File: config.mk
export PLATFORM = ihp-sg13g2
export DESIGN_NAME = mem_cycle_arbiter
export DESIGN_NICKNAME = d
export VERILOG_FILES = /design/src/rtl/mem_cycle_arbiter.sv
export SDC_FILE = /design/constraint.sdc
export NUM_CORES = 1
export LEC_CHECK = 0
export ABC_AREA = 1
export BUFFER_PORTS_ARGS = -buffer_cell sg13g2_buf_4
export CAP_MARGIN = 20
export CORE_MARGIN = 24
export CORE_UTILIZATION = 30
export CTS_CLUSTER_DIAMETER = 120
export DETAILED_ROUTE_END_ITERATION = 8
export RECOVER_POWER = 25
export SYNTH_ARGS = -nofsm -noshare
export SYNTH_HDL_FRONTEND = slang
export SYNTH_SLANG_ARGS = --single-unit
File: constraint.sdc
create_clock -name clk -period 1.3 [get_ports clk]
set_clock_uncertainty 0.2 [all_clocks]
set_input_delay 0.13 -clock clk [delete_from_list [all_inputs] [get_ports clk]]
set_output_delay 0.13 -clock clk [all_outputs]
set_load 0.05 [all_outputs]
File: src/rtl/mem_cycle_arbiter.sv
// Two-port arbiter in front of the SRAM read/write cycle sequencer.
// Holds read/write for (len+1)*CYC_LEN clocks, steps the address per beat, pulses done.
module mem_cycle_arbiter #(
  parameter int ADDR_W  = 11,
  parameter int LEN_W   = 4,
  parameter int CYC_LEN = 6
) (
  input  logic              clk,
  input  logic              reset,
  input  logic [1:0]        req,
  input  logic [1:0]        req_we,
  input  logic [ADDR_W-1:0] req_addr0,
  input  logic [ADDR_W-1:0] req_addr1,
  input  logic [LEN_W-1:0]  req_len0,
  input  logic [LEN_W-1:0]  req_len1,
  output logic [1:0]        grant,
  output logic [1:0]        done,
  output logic              read,
  output logic              write,
  output logic [ADDR_W-1:0] mem_addr,
  output logic              beat_end,
  output logic              busy
);

  localparam int CYC_W = (CYC_LEN > 1) ? $clog2(CYC_LEN) : 1;
  localparam logic [CYC_W-1:0] CYC_LAST = CYC_W'(CYC_LEN - 1);

  typedef enum logic [1:0] {IDLE, RUN, DONE} state_t;

  state_t             state, state_nx;
  logic [CYC_W-1:0]   cyc, cyc_nx;
  logic [LEN_W-1:0]   beat, beat_nx, len, len_nx;
  logic               we, we_nx;
  logic               last, last_nx;   // last granted requester; also the current owner
  logic [1:0]         grant_nx, done_nx;
  logic               read_nx, write_nx, beat_end_nx, busy_nx;
  logic [ADDR_W-1:0]  addr_nx;
  logic               win;

  always_ff @(posedge clk or negedge reset) begin
    if (!reset) begin
      state    <= IDLE;
      cyc      <= '0;
      beat     <= '0;
      len      <= '0;
      we       <= 1'b0;
      last     <= 1'b1;   // so requester 0 wins the first tie
      grant    <= '0;
      done     <= '0;
      read     <= 1'b0;
      write    <= 1'b0;
      mem_addr <= '0;
      beat_end <= 1'b0;
      busy     <= 1'b0;
    end else begin
      state    <= state_nx;
      cyc      <= cyc_nx;
      beat     <= beat_nx;
      len      <= len_nx;
      we       <= we_nx;
      last     <= last_nx;
      grant    <= grant_nx;
      done     <= done_nx;
      read     <= read_nx;
      write    <= write_nx;
      mem_addr <= addr_nx;
      beat_end <= beat_end_nx;
      busy     <= busy_nx;
    end
  end

  always_comb begin
    state_nx    = state;
    cyc_nx      = cyc;
    beat_nx     = beat;
    len_nx      = len;
    we_nx       = we;
    last_nx     = last;
    grant_nx    = grant;
    done_nx     = '0;
    read_nx     = read;
    write_nx    = write;
    addr_nx     = mem_addr;
    beat_end_nx = 1'b0;
    busy_nx     = busy;
    win         = (req == 2'b11) ? ~last : req[1];

    case (state)
      IDLE: begin
        grant_nx = '0;
        read_nx  = 1'b0;
        write_nx = 1'b0;
        addr_nx  = '0;
        busy_nx  = 1'b0;
        if (req != 2'b00) begin
          state_nx = RUN;
          last_nx  = win;
          grant_nx = win ? 2'b10 : 2'b01;
          busy_nx  = 1'b1;
          addr_nx  = win ? req_addr1 : req_addr0;
          len_nx   = win ? req_len1 : req_len0;
          we_nx    = req_we[win];
          read_nx  = ~req_we[win];
          write_nx = req_we[win];
          cyc_nx   = '0;
          beat_nx  = '0;
        end
      end
      RUN: begin
        if (cyc == CYC_LAST) begin
          cyc_nx  = '0;
          beat_nx = beat + 1'b1;
          addr_nx = mem_addr + 1'b1;
          if (beat == len) begin
            state_nx = DONE;
            read_nx  = 1'b0;
            write_nx = 1'b0;
            grant_nx = '0;
            done_nx  = last ? 2'b10 : 2'b01;
          end
        end else begin
          cyc_nx      = cyc + 1'b1;
          // registered beat_end lands in the clock where cyc reaches its last value
          beat_end_nx = (cyc_nx == CYC_LAST);
        end
      end
      DONE: begin
        state_nx = IDLE;
        busy_nx  = 1'b0;
        addr_nx  = '0;
      end
      default: state_nx = IDLE;
    endcase
  end

endmodule
==> metrics.md, run 1 <==
| Metric | Value |
|---|---|
| Status | `completed` |
| Num CTS Buffers | `9` |
| Hold_sp | `req_addr1[6]` |
| Required @ worst endpoint | `around 1.2 ns` |
| Hold WC Path Type | `in -> reg` |
| Worst Setup End Kind | `flip-flop` |
| Worst slew pin tran | `0.228 ns` |
| Core box area | `0.0102 sq mm` |
| Share of the synthesized area in the top cell type | `49.4%` |
| CP startpoint kind | `flip-flop` |
| Wirelength per Cell | `22.5 um` |
| Layout net count | `402` |
| Die Span Y | `around 150 um` |
| Post-DP HPWL | `6310 um` |
| Buf/Inv on CP | `0` |
| #FFs+latches synth | `33` |
| Clk sink count | `33` |
| WHS Path Cells | `4` |
| Top_reg_cell synth | `dfrbpq_1` |
| Most common cell in the synthesized netlist | `inv_1` |
| Setup TNS | `0 ns` |
| Routability congestion estimate from global placement | `0.498` |
| CP cell instances | `nand2_2, nor3_2, nand4_1, nor3_2, nand2_2, nand2_2, nand3_1, a21oi_1` |
| Dpl cells | `315` |
| Worst EP arrival | `1.20 ns` |
| CP max-delay cell | `dfrbpq_2` |
| GRT Util Overall | `4.97%` |
| Average size of a mapped cell | `between 10 and 15 sq um` |
| Post-synth top cells | `inv_1, dfrbpq_1, a21oi_1, nor2_1, o21ai_1` |
| Global-route wire length before repair | `13000 um` |
| Latest clock arrival within the worst-skew pair | `between 0.2 and 0.25 ns` |
| Fin crit period | `approximately 1.3 ns` |
| Final antenna diode count | `0` |
| Clock root buffer | `buf_4` |
| Area contributors post-synth | `dfrbpq_1, inv_1, a21oi_1, o21ai_1, a22oi_1` |
| CTS tree | `built` |
| Starting density of the core | `32.0%` |
| Clock Path Buffers | `2` |
| Ports | `55` |
| Critical path's most frequent cell | `nand2_2` |
| Leakage Power | `354 nW` |
| Yosys warning total | `1` |
| Drt drc | `0` |
| Port Buffers | `54` |
| Syn Nets | `263` |
| FF-to-FF path depth | `8` |
| Final hold viol count | `0` |
| Initial DRC count | `118` |
| CP Class | `reg -> reg` |
| Top delay family on crit path | `simple AND/OR/NAND/NOR gates` |
| Die area | `between 0.02 and 0.025 sq mm` |
| Pin count of the biggest net entering global routing | `9` |
| Vias | `~2000` |
| Clock transition at path regs | `0.04 ns` |
| Tap cells | `0` |
| WL final | `8360 um` |
| Final Cycle Share | `approximately 100%` |
| Layout area overhead | `54.3%` |
| Critical path fanouts, max | `3` |
| Cells after synthesis | `227` |
| Worst reg2reg setup slack | `0.004 ns` |
| RR Endpoint | `mem_addr[10]$_DFFE_PN0P_` |
| PD cells | `929 mW/mm^2` |
| Via count of the first global-routing pass | `2067` |
| Leading area contributor after synthesis | `dfrbpq_1` |
| Post-Layout Cell Count | `371` |
| Antenna violations before repair | `0` |
| Post-synthesis cell type count | `25` |
| Post-synthesis sequential area ratio | `between 40 and 50%` |
| Worst Hold Path EP | `mem_addr[6]$_DFFE_PN0P_` |
| Crit. path cell count | `8` |
| Die width | `152 um` |
| Max incr delay on CP | `0.20 ns` |
| Pre-CTS setup slack | `-0.0436 ns` |
| Worst VDD drop | `roughly 7.0 mV` |
| Crit Reg-Reg Startpoint | `mem_addr[0]$_DFFE_PN0P_` |
| Setup violations, final | `0` |
| Routed vias/inst | `5.34` |
| Fraction of layout cells with a size suffix above 1 | `26.7%` |
| Slew Viols, Final | `0` |
| PnR worst setup slack | `0.00436 ns` |
| Post-Syn Area | `0.00327 sq mm` |
| TritonRoute pass-1 iters | `4` |
| Fmax | `0.772 GHz` |
| Total grt overflow | `0` |
| Std cell rows | `26` |
| Post-route ant nets | `0` |
| Max H-tree Level | `3` |
| Filler cells | `643` |
| RSZ-0062 raised after global routing | `true` |
| Max-fanout violation count | `0` |
| Worst rel slew slack | `90.9%` |
| Max-cap viol count | `0` |
-- state kept, by name (all words and copies together), names as in the netlist, 2 cells and up --
name,flops
mem_addr,11
done,2
grant,2
len,4
beat,4
cyc,3
state,2
-- routing by layer --
metal	GRT usage (%)	vias to the layer above	share of wire [%]	wire [um]
Metal1	-	1060	-	-
Metal2	12.4	889	54	4550
Metal3	7.96	32	43	3630
Metal4	0.0193	0	2.1	174
Metal5	0	-	0	0
-- cells in the final DEF, fill, tap and decap left out, types with 11 or more instances in the layout --
| cell type | synthesis | final |
|---|---|---|
| buf_4 | 0 | 56 |
| buf_1 | 4 | 53 |
| inv_1 | 41 | 38 |
| dfrbpq_1 | 33 | 28 |
| dlygate4sd3_1 | 0 | 24 |
| o21ai_1 | 20 | 20 |
| a21oi_1 | 20 | 19 |
| nor2_1 | 20 | 18 |
| nand3_1 | 16 | 16 |
| nand2_1 | 18 | 14 |
| a22oi_1 | 14 | 14 |
| inv_2 | 2 | 11 |
| nand2b_1 | 11 | 11 |
-- power by group --
group	switching (mW)	internal [mW]	total [mW]
logic	1.20	0.846	2.04
registers	0.177	1.94	2.12
clock network	0.264	0.270	0.534
total	1.64	3.05	4.69
-- kinds of logic (layout without fill, tap and decap cells) --
logic type                after synthesis  after routing  share of synthesized area (%)
and+or+nand+nor                        82             82                           21.4
buffers and inverters                  48            192                           8.88
muxes                                   2              2                           1.11
xor gates and xnor gates                4              4                           1.78
DFF                                    33             33                           49.4
AOI/OAI and AO/OA                      58             58                           17.4
-- worst max-delay path by stage --
stage / startpoint / to / slack (ns)
2_1_floorplan: mem_addr[0]$_DFFE_PN0P_ / mem_addr[10]$_DFFE_PN0P_ / -0.08
3_3_place_gp: cyc[0]$_DFFE_PN0P_ / beat[3]$_DFFE_PN0P_ / 0.03
3_5_place_dp: cyc[0]$_DFFE_PN0P_ / beat[3]$_DFFE_PN0P_ / -0.04
4_1_cts: mem_addr[1]$_DFFE_PN0P_ / mem_addr[10]$_DFFE_PN0P_ / 0.0009
5_1_grt: mem_addr[2]$_DFFE_PN0P_ / mem_addr[9]$_DFFE_PN0P_ / -0.09
6_report: mem_addr[0]$_DFFE_PN0P_ / mem_addr[10]$_DFFE_PN0P_ / 0.004
-- area by class of cell --
| cell class | instances | area [sq um] | share of cell area, % |
|---|---|---|---|
| Sequential cell | 33 | 1630 | 32.2 |
| Clock buffer | 9 | 131 | 2.59 |
| Inverter | 43 | 259 | 5.14 |
| Clock inverter | 7 | 38.1 | 0.755 |
| Multi-Input combinational cell | 146 | 1410 | 27.9 |
| Timing Repair Buffer | 133 | 1580 | 31.4 |
-- timing repair --
item	4_1_cts	5_1_grt
hold endpoints to repair	17	0
hold buffers	24	0
setup buffers	6	11
setup endpoints to repair	4	18
gates resized for setup	2	29
pin swaps	3	10
-- worst register-to-register path: cells and delay by family, from the launching register on --
family	cells	stage delay (ns)
AND/OR/NAND/NOR	7	0.70
flip-flops	1	0.20
AO/OA/AOI/OAI	1	0.07
-- per-stage QoR --
step	hold slack (ns)	area [sq um]	power, mW	utilization, %
finish	0.0162	5050	4.69	49.3
global route	0.00850	5050	4.99	49.3
CTS	0.00471	4910	4.58	47.9
detailed placement	0.0543	4300	3.97	42.0
global placement	0.0457	4300	3.93	42.0
floorplan	0.0270	3280	3.26	-
(Power assumes the default switching activity.)
==> run 2: changes to the inputs <==
--- a/config.mk
+++ b/config.mk
@@ -9,9 +9,10 @@
 export BUFFER_PORTS_ARGS = -buffer_cell sg13g2_buf_4
 export CAP_MARGIN = 20
 export CORE_MARGIN = 24
-export CORE_UTILIZATION = 30
+export CORE_UTILIZATION = 45
 export CTS_CLUSTER_DIAMETER = 120
 export DETAILED_ROUTE_END_ITERATION = 8
+export PLACE_DENSITY = 0.73
 export RECOVER_POWER = 25
 export SYNTH_ARGS = -nofsm -noshare
 export SYNTH_HDL_FRONTEND = slang
==> metrics.md, run 2 (synthesized netlist as in run 1, its figures left out) <==
| Metric | Value |
|---|---|
| Pre-CTS setup slack | `-0.0215 ns (+0.0222 ns)` |
| Post-Layout Cell Count | `374 (+0.81%)` |
| Layout area overhead | `53.9%` |
| Final Power | `4.70 mW (+0.13%)` |
| Fin crit period | `1.30 ns (+0.00767 ns)` |
| CP Class | `reg -> reg` |
| Num CTS Buffers | `9 (unchanged)` |
| Final antenna diode count | `0 (unchanged)` |
| Hold WC Path Type | `in -> reg` |
| PD cells | `933 mW/mm^2 (+0.38%)` |
| Pin count of the biggest net entering global routing | `9 (unchanged)` |
| Largest regs | `mem_addr (11), beat (4), len (4)` |
| Worst VDD drop | `9.94 mV (+42%)` |
| Critical path fanouts, max | `3 (unchanged)` |
| Die width | `133 um (-13%)` |
| Initial DRC count | `117 (-0.85%)` |
| Commonest non-fill, non-tap cells in the layout | `buf_4, buf_1, inv_1` |
| Post-route ant nets | `0 (unchanged)` |
| Required @ worst endpoint | `1.20 ns (about the same)` |
| Worst Setup End Kind | `flip-flop` |
| Filler cells | `318 (-51%)` |
| Clock transition at path regs | `0.04 ns (about the same)` |
| Final Cycle Share | `100% (+0.59 points)` |
| Worst slew pin tran | `0.236 ns (+0.00774 ns)` |
| Vias | `1958 (-1.2%)` |
| Latest clock arrival within the worst-skew pair | `0.23 ns (about the same)` |
| Setup violations, final | `2 (+2)` |
| Commonest non-fill, non-tap cell in the layout | `buf_4` |
| Max-fanout violation count | `0 (unchanged)` |
| WL final | `8440 um (+0.96%)` |
| Fmax | `0.767 GHz (-0.59%)` |
| Ports | `55 (unchanged)` |
| Routability congestion estimate from global placement | `0.500 (+0.56%)` |
| Final hold viol count | `0 (unchanged)` |
| Global-route wire length before repair | `13100 um (+0.95%)` |
| Die area | `0.0178 sq mm (-24%)` |
| Drt drc | `0 (unchanged)` |
| Via count of the first global-routing pass | `2022 (-2.2%)` |
| CTS tree | `built` |
| CP startpoint kind | `flip-flop` |
| Reg area | `0.00163 sq mm (unchanged)` |
| Max H-tree Level | `3 (unchanged)` |
| Metal2 wire length | `4950 um (+8.7%)` |
| Metal3 wire len | `3310 um (-8.8%)` |
| Max-cap viol count | `0 (unchanged)` |
| Post-route cell area | `0.00503 sq mm (-0.25%)` |
| Share of total power in the clock network | `11.2% (-0.2 points)` |
| PnR worst setup slack | `-0.00331 ns (-0.00767 ns)` |
| WL Metal4 | `175 um (+0.57%)` |
| Clk sink count | `33 (unchanged)` |
| Switch share | `34.8% (-0.11 points)` |
| Total grt overflow | `0 (unchanged)` |
| Int Pwr | `3.06 mW (+0.30%)` |
| Worst rel slew slack | `90.6% (-0.31 points)` |
| Slew Viols, Final | `0 (unchanged)` |
| Port Buffers | `54 (unchanged)` |
| Sequential Power Share | `44.9% (-0.2 points)` |
| Status | `complete, but fails checks` |
| Setup TNS | `-0.00627 ns (-0.00627 ns)` |
| TritonRoute pass-1 iters | `4 (unchanged)` |
| Clock Path Buffers | `2 (unchanged)` |
| Wirelength per Cell | `22.6 um (+0.15%)` |
| Clock root buffer | `buf_4` |
| Tap cells | `0 (unchanged)` |
| Layout net count | `405 (+0.75%)` |
| Biggest register | `mem_addr` |
| Worst EP arrival | `1.20 ns (about the same)` |
| Failing checks | `setup timing` |
| Routed vias/inst | `5.24 (-2.0%)` |
| Core box area | `0.00674 sq mm (-34%)` |
| Logic pwr share | `43.9% (+0.4 points)` |
| Largest register FFs | `11 (unchanged)` |
| Switching power | `1.63 mW (-0.19%)` |
| Starting density of the core | `48.5% (+17 points)` |
| Multi-input logic area | `0.00140 sq mm (-0.77%)` |
| Dpl cells | `325 (+3.2%)` |
| Std cell rows | `21 (-19%)` |
| Fraction of layout cells with a size suffix above 1 | `24.1% (-2.6 points)` |
| Die Span Y | `133 um (-13%)` |
| Antenna violations before repair | `0 (unchanged)` |
| Post-DP HPWL | `6240 um (-1.2%)` |
| Placed Area | `0.00438 sq mm (+1.8%)` |
| RSZ-0062 raised after global routing | `true` |
| GRT Util Overall | `6.76% (+1.8 points)` |
| Leakage Power | `145 nW (-59%)` |
run 2: cell types whose count changed in the layout (fill, tap and decap cells not counted), moves of 2 or more:
cell	previous run	this run
inv_1	38	46
inv_2	11	4
buf_2	6	8
buf_4	56	58
buf_8	3	1
nand2_1	14	16
nand2_2	6	4
run 2: power groups by stage:
stage,clock network (mW),registers (mW),logic [mW]
after floorplan,0,2.47,0.797
after global placement,0,2.11,1.88
after detailed placement,0,2.12,1.91
after CTS,0.534,2.11,1.97
after global routing,0.588,2.14,2.26
final,0.525,2.11,2.06
run 2: path summary, 6_finish.rpt:
path	startpoint	to	slack (ns)	depth (start not counted)
setup / recovery	mem_addr[0]$_DFFE_PN0P_	mem_addr[8]$_DFFE_PN0P_	-0.003	9
hold / removal	req_addr0[8]	mem_addr[8]$_DFFE_PN0P_	0.03	5
setup reg to reg	mem_addr[0]$_DFFE_PN0P_	mem_addr[8]$_DFFE_PN0P_	-0.003	9
hold reg to reg	last$_DFFE_PN1P_	done[1]$_DFF_PN0_	0.05	1
max in group asynchronous	reset	beat_end$_DFF_PN0_	0.23	3
min in group asynchronous	reset	mem_addr[2]$_DFFE_PN0P_	0.37	2
run 2: final cells by class:
| type | instances | area share [%] |
|---|---|---|
| clock buffers | 9 | 2.59 |
| clock inverters | 7 | 0.757 |
| inverters | 43 | 4.79 |
| multi-input cells | 146 | 27.8 |
| flip-flops and latches | 33 | 32.3 |
| repair buffers | 136 | 31.8 |
run 2: repair_timing:
action | in CTS | in global routing
endpoints found under the hold margin | 17 | 0
gates resized for setup | 2 | 11
setup buffers | 1 | 7
hold buffers | 25 | 0
pin swaps | 2 | 4
setup endpoints to repair | 4 | 18
run 2: worst max-delay path, stage by stage (launching register included):
cell and delay (ns):
dfrbpq_2 0.19, nand2_2 0.06, nor3_2 0.12, nand4_1 0.18
buf_2 0.14, nor2_2 0.06, inv_2 0.04, nand2_2 0.03
nand3_1 0.07, a22oi_1 0.08
run 2: per-layer routing:
layer | track usage (%) | vias to the layer above | part of all wire, %
Metal1 | - | 1068 | -
Metal2 | 18.2 | 854 | 59
Metal3 | 9.84 | 36 | 39
Metal4 | 0 | 0 | 2.1
Metal5 | 0 | - | 0
run 2: through the flow:
| stage | utilization (%) | hold WS, ns |
|---|---|---|
| CTS | 73.7 | 0.0211 |
| global placement | 64.9 | 0.0344 |
| finish | 74.7 | 0.0250 |
| detailed placement | 64.9 | 0.0366 |
| floorplan | - | 0.0270 |
| global route | 74.7 | 0.0111 |
==> run 3: changes to the inputs <==
--- a/config.mk
+++ b/config.mk
@@ -7,13 +7,15 @@
 export LEC_CHECK = 0
 export ABC_AREA = 1
 export BUFFER_PORTS_ARGS = -buffer_cell sg13g2_buf_4
-export CAP_MARGIN = 20
+export CAP_MARGIN = 25
 export CORE_MARGIN = 24
 export CORE_UTILIZATION = 45
+export CTS_BUF_LIST = sg13g2_buf_4
 export CTS_CLUSTER_DIAMETER = 120
 export DETAILED_ROUTE_END_ITERATION = 8
 export PLACE_DENSITY = 0.73
 export RECOVER_POWER = 25
+export SETUP_SLACK_MARGIN = 0.4
 export SYNTH_ARGS = -nofsm -noshare
 export SYNTH_HDL_FRONTEND = slang
 export SYNTH_SLANG_ARGS = --single-unit
==> metrics.md, run 3 (synthesized netlist as in run 1, its figures left out) <==
| Metric | Value |
|---|---|
| Switch share | `35.3% (+0.47 points)` |
| Crit Reg-Reg Startpoint | `mem_addr[0]$_DFFE_PN0P_` |
| Die Span Y | `133 um (unchanged)` |
| Max-fanout violation count | `0 (unchanged)` |
| Std cell rows | `21 (unchanged)` |
| Worst rel slew slack | `90.1% (-0.54 points)` |
| Max incr delay on CP | `0.19 ns (about the same)` |
| Die area | `0.0178 sq mm (unchanged)` |
| TritonRoute pass-1 iters | `4 (unchanged)` |
| CTS tree | `built` |
| Total grt overflow | `0 (unchanged)` |
| Post-route cell area | `0.00573 sq mm (+14%)` |
| Failing checks | `hold timing, setup timing` |
| Commonest non-fill, non-tap cell in the layout | `buf_1` |
| WL final | `10200 um (+21%)` |
| Reg area | `0.00165 sq mm (+1.5%)` |
| Buf/Inv on CP | `0 (-2)` |
| Post-Layout Cell Count | `395 (+5.6%)` |
| Worst Setup End Kind | `flip-flop` |
| Status | `complete, but fails checks` |
| Latest clock arrival within the worst-skew pair | `0.22 ns (about the same)` |
| Die width | `133 um (unchanged)` |
| CP startpoint kind | `flip-flop` |
| Placed Area | `0.00433 sq mm (-1.1%)` |
| Routed vias/inst | `5.75 (+9.8%)` |
| Fmax | `0.740 GHz (-3.5%)` |
| Multi-input logic area | `0.00153 sq mm (+9.1%)` |
| Wirelength per Cell | `25.8 um (+14%)` |
| Largest register FFs | `11 (unchanged)` |
| Filler cells | `222 (-30%)` |
| Starting density of the core | `48.5% (unchanged)` |
| Top delay family on crit path | `simple AND/OR/NAND/NOR gates` |
| Hold WC Path Type | `in -> reg` |
| Fin util | `85.0% (+10 points)` |
| Initial DRC count | `158 (+35%)` |
| PD cells | `964 mW/mm^2 (+3.4%)` |
| Antenna violations before repair | `0 (unchanged)` |
| Hold_sp | `req_addr0[1]` |
| Slew Viols, Final | `0 (unchanged)` |
| Post-DP HPWL | `5890 um (-5.6%)` |
| Drt drc | `0 (unchanged)` |
| Sequential Power Share | `39.6% (-5.3 points)` |
| Clock transition at path regs | `0.04 ns (about the same)` |
| CP cell instances | `nand2_2, nor3_2, nand4_1, nor3_2, nand2_2, nand2_1, nand3_1, a21oi_1` |
| Final Cycle Share | `104% (+3.7 points)` |
| Tap cells | `0 (unchanged)` |
| GRT Util Overall | `6.99% (+0.23 points)` |
| Global-route wire length before repair | `13800 um (+5.1%)` |
| Post-route ant nets | `0 (unchanged)` |
| Setup violations, final | `4 (+2)` |
| Clk sink count | `33 (unchanged)` |
| Layout area overhead | `75.2%` |
| Required @ worst endpoint | `1.19 ns (about the same)` |
| Worst VDD drop | `12.6 mV (+27%)` |
| RR Endpoint | `mem_addr[10]$_DFFE_PN0P_` |
| Fin crit period | `1.35 ns (+0.0477 ns)` |
| Share of total power in the clock network | `9.8% (-1.4 points)` |
| Max-cap viol count | `0 (unchanged)` |
| RSZ-0062 raised after global routing | `true` |
| Worst EP arrival | `1.24 ns (+0.04 ns)` |
| Hold Slack | `-0.0240 ns (-0.0490 ns)` |
| Dpl cells | `301 (-7.4%)` |
| Final antenna diode count | `0 (unchanged)` |
| Pin count of the biggest net entering global routing | `9 (unchanged)` |
| Switching power | `1.95 mW (+19%)` |
| WHS Path Cells | `4 (-1)` |
| Commonest non-fill, non-tap cells in the layout | `buf_1, buf_4, inv_1` |
| Logic pwr share | `50.6% (+6.7 points)` |
| Layout net count | `426 (+5.2%)` |
| Fraction of layout cells with a size suffix above 1 | `41.0% (+17 points)` |
| Num CTS Buffers | `9 (unchanged)` |
| Hold_buf cts | `21 (-16%)` |
| Vias | `2270 (+16%)` |
| Ports | `55 (unchanged)` |
| CP Class | `reg -> reg` |
| Worst slew pin tran | `0.249 ns (+0.0134 ns)` |
| Core box area | `0.00674 sq mm (unchanged)` |
| Clock root buffer | `buf_4` |
| Max H-tree Level | `3 (unchanged)` |
| FF-to-FF path depth | `8 (-1)` |
| Pre-CTS setup slack | `0.0243 ns (+0.0458 ns)` |
| Critical path fanouts, max | `3 (unchanged)` |
| PnR worst setup slack | `-0.0510 ns (-0.0477 ns)` |
| Routability congestion estimate from global placement | `0.541 (+8.1%)` |
| Int Pwr | `3.58 mW (+17%)` |
| Leakage Power | `130 nW (-10%)` |
| Largest regs | `mem_addr (11), beat (4), len (4)` |
| Via count of the first global-routing pass | `2135 (+5.6%)` |
| Worst Hold Path EP | `mem_addr[1]$_DFFE_PN0P_` |
| Biggest register | `mem_addr` |
| Port Buffers | `54 (unchanged)` |
| CP max-delay cell | `dfrbpq_2` |
| Final hold viol count | `1 (+1)` |
| Worst reg2reg setup slack | `-0.05 ns (-0.05 ns)` |
| Clock Path Buffers | `2 (unchanged)` |
run 3: what timing repair did:
action                     in CTS  in global routing
pin swaps                      11                 17
setup endpoints to repair      38                 49
hold endpoints to repair       19                  3
resized for setup              40                 44
setup buffers                  42                 15
run 3: worst max-delay path by stage:
stage | from | to | slack, ns | cells past startpoint
after floorplan | mem_addr[0]$_DFFE_PN0P_ | mem_addr[10]$_DFFE_PN0P_ | -0.08 | 8
after global placement | cyc[2]$_DFFE_PN0P_ | grant[1]$_DFFE_PN0P_ | 0.05 | 8
after detailed placement | cyc[2]$_DFFE_PN0P_ | grant[1]$_DFFE_PN0P_ | 0.02 | 8
after CTS | mem_addr[0]$_DFFE_PN0P_ | mem_addr[10]$_DFFE_PN0P_ | 0.06 | 8
after global routing | mem_addr[0]$_DFFE_PN0P_ | mem_addr[10]$_DFFE_PN0P_ | -0.15 | 8
final | mem_addr[0]$_DFFE_PN0P_ | mem_addr[10]$_DFFE_PN0P_ | -0.05 | 8
run 3: area by class of cell:
cell class | instances | share of cell area [%]
Inverter | 43 | 5.13
Timing Repair Buffer | 157 | 36.5
Multi-Input combinational cell | 146 | 26.6
Clock buffer | 9 | 2.28
Sequential cell | 33 | 28.8
Clock inverter | 7 | 0.665
run 3: layer usage:
layer	GRT usage, %	vias to the layer above	wire length [um]
Metal1	-	1114	-
Metal2	17.8	1039	5540
Metal3	10.9	117	4140
Metal4	0.130	0	499
Metal5	0	-	0
run 3: power by group through the flow:
stage	combinational, mW	sequential, mW	clock (mW)
final	2.80	2.19	0.540
after global routing	2.97	2.22	0.584
after CTS	2.28	2.15	0.528
after detailed placement	1.84	2.17	0
after global placement	1.83	2.16	0
after floorplan	0.921	2.49	0
run 3: worst reg2reg max path: cells and delay by family, from the launching register on:
kind,cells,stage delay [ns]
AND/OR/NAND/NOR,7,0.73
AO/OA/AOI/OAI,1,0.10
flip-flops,1,0.19
run 3: metrics by stage:
stage	total power [mW]	setup TNS [ns]
after global placement	4.00	0
final	5.53	-0.128
after detailed placement	4.01	0
after CTS	4.95	0
after floorplan	3.41	-0.156
after global routing	5.78	-0.512
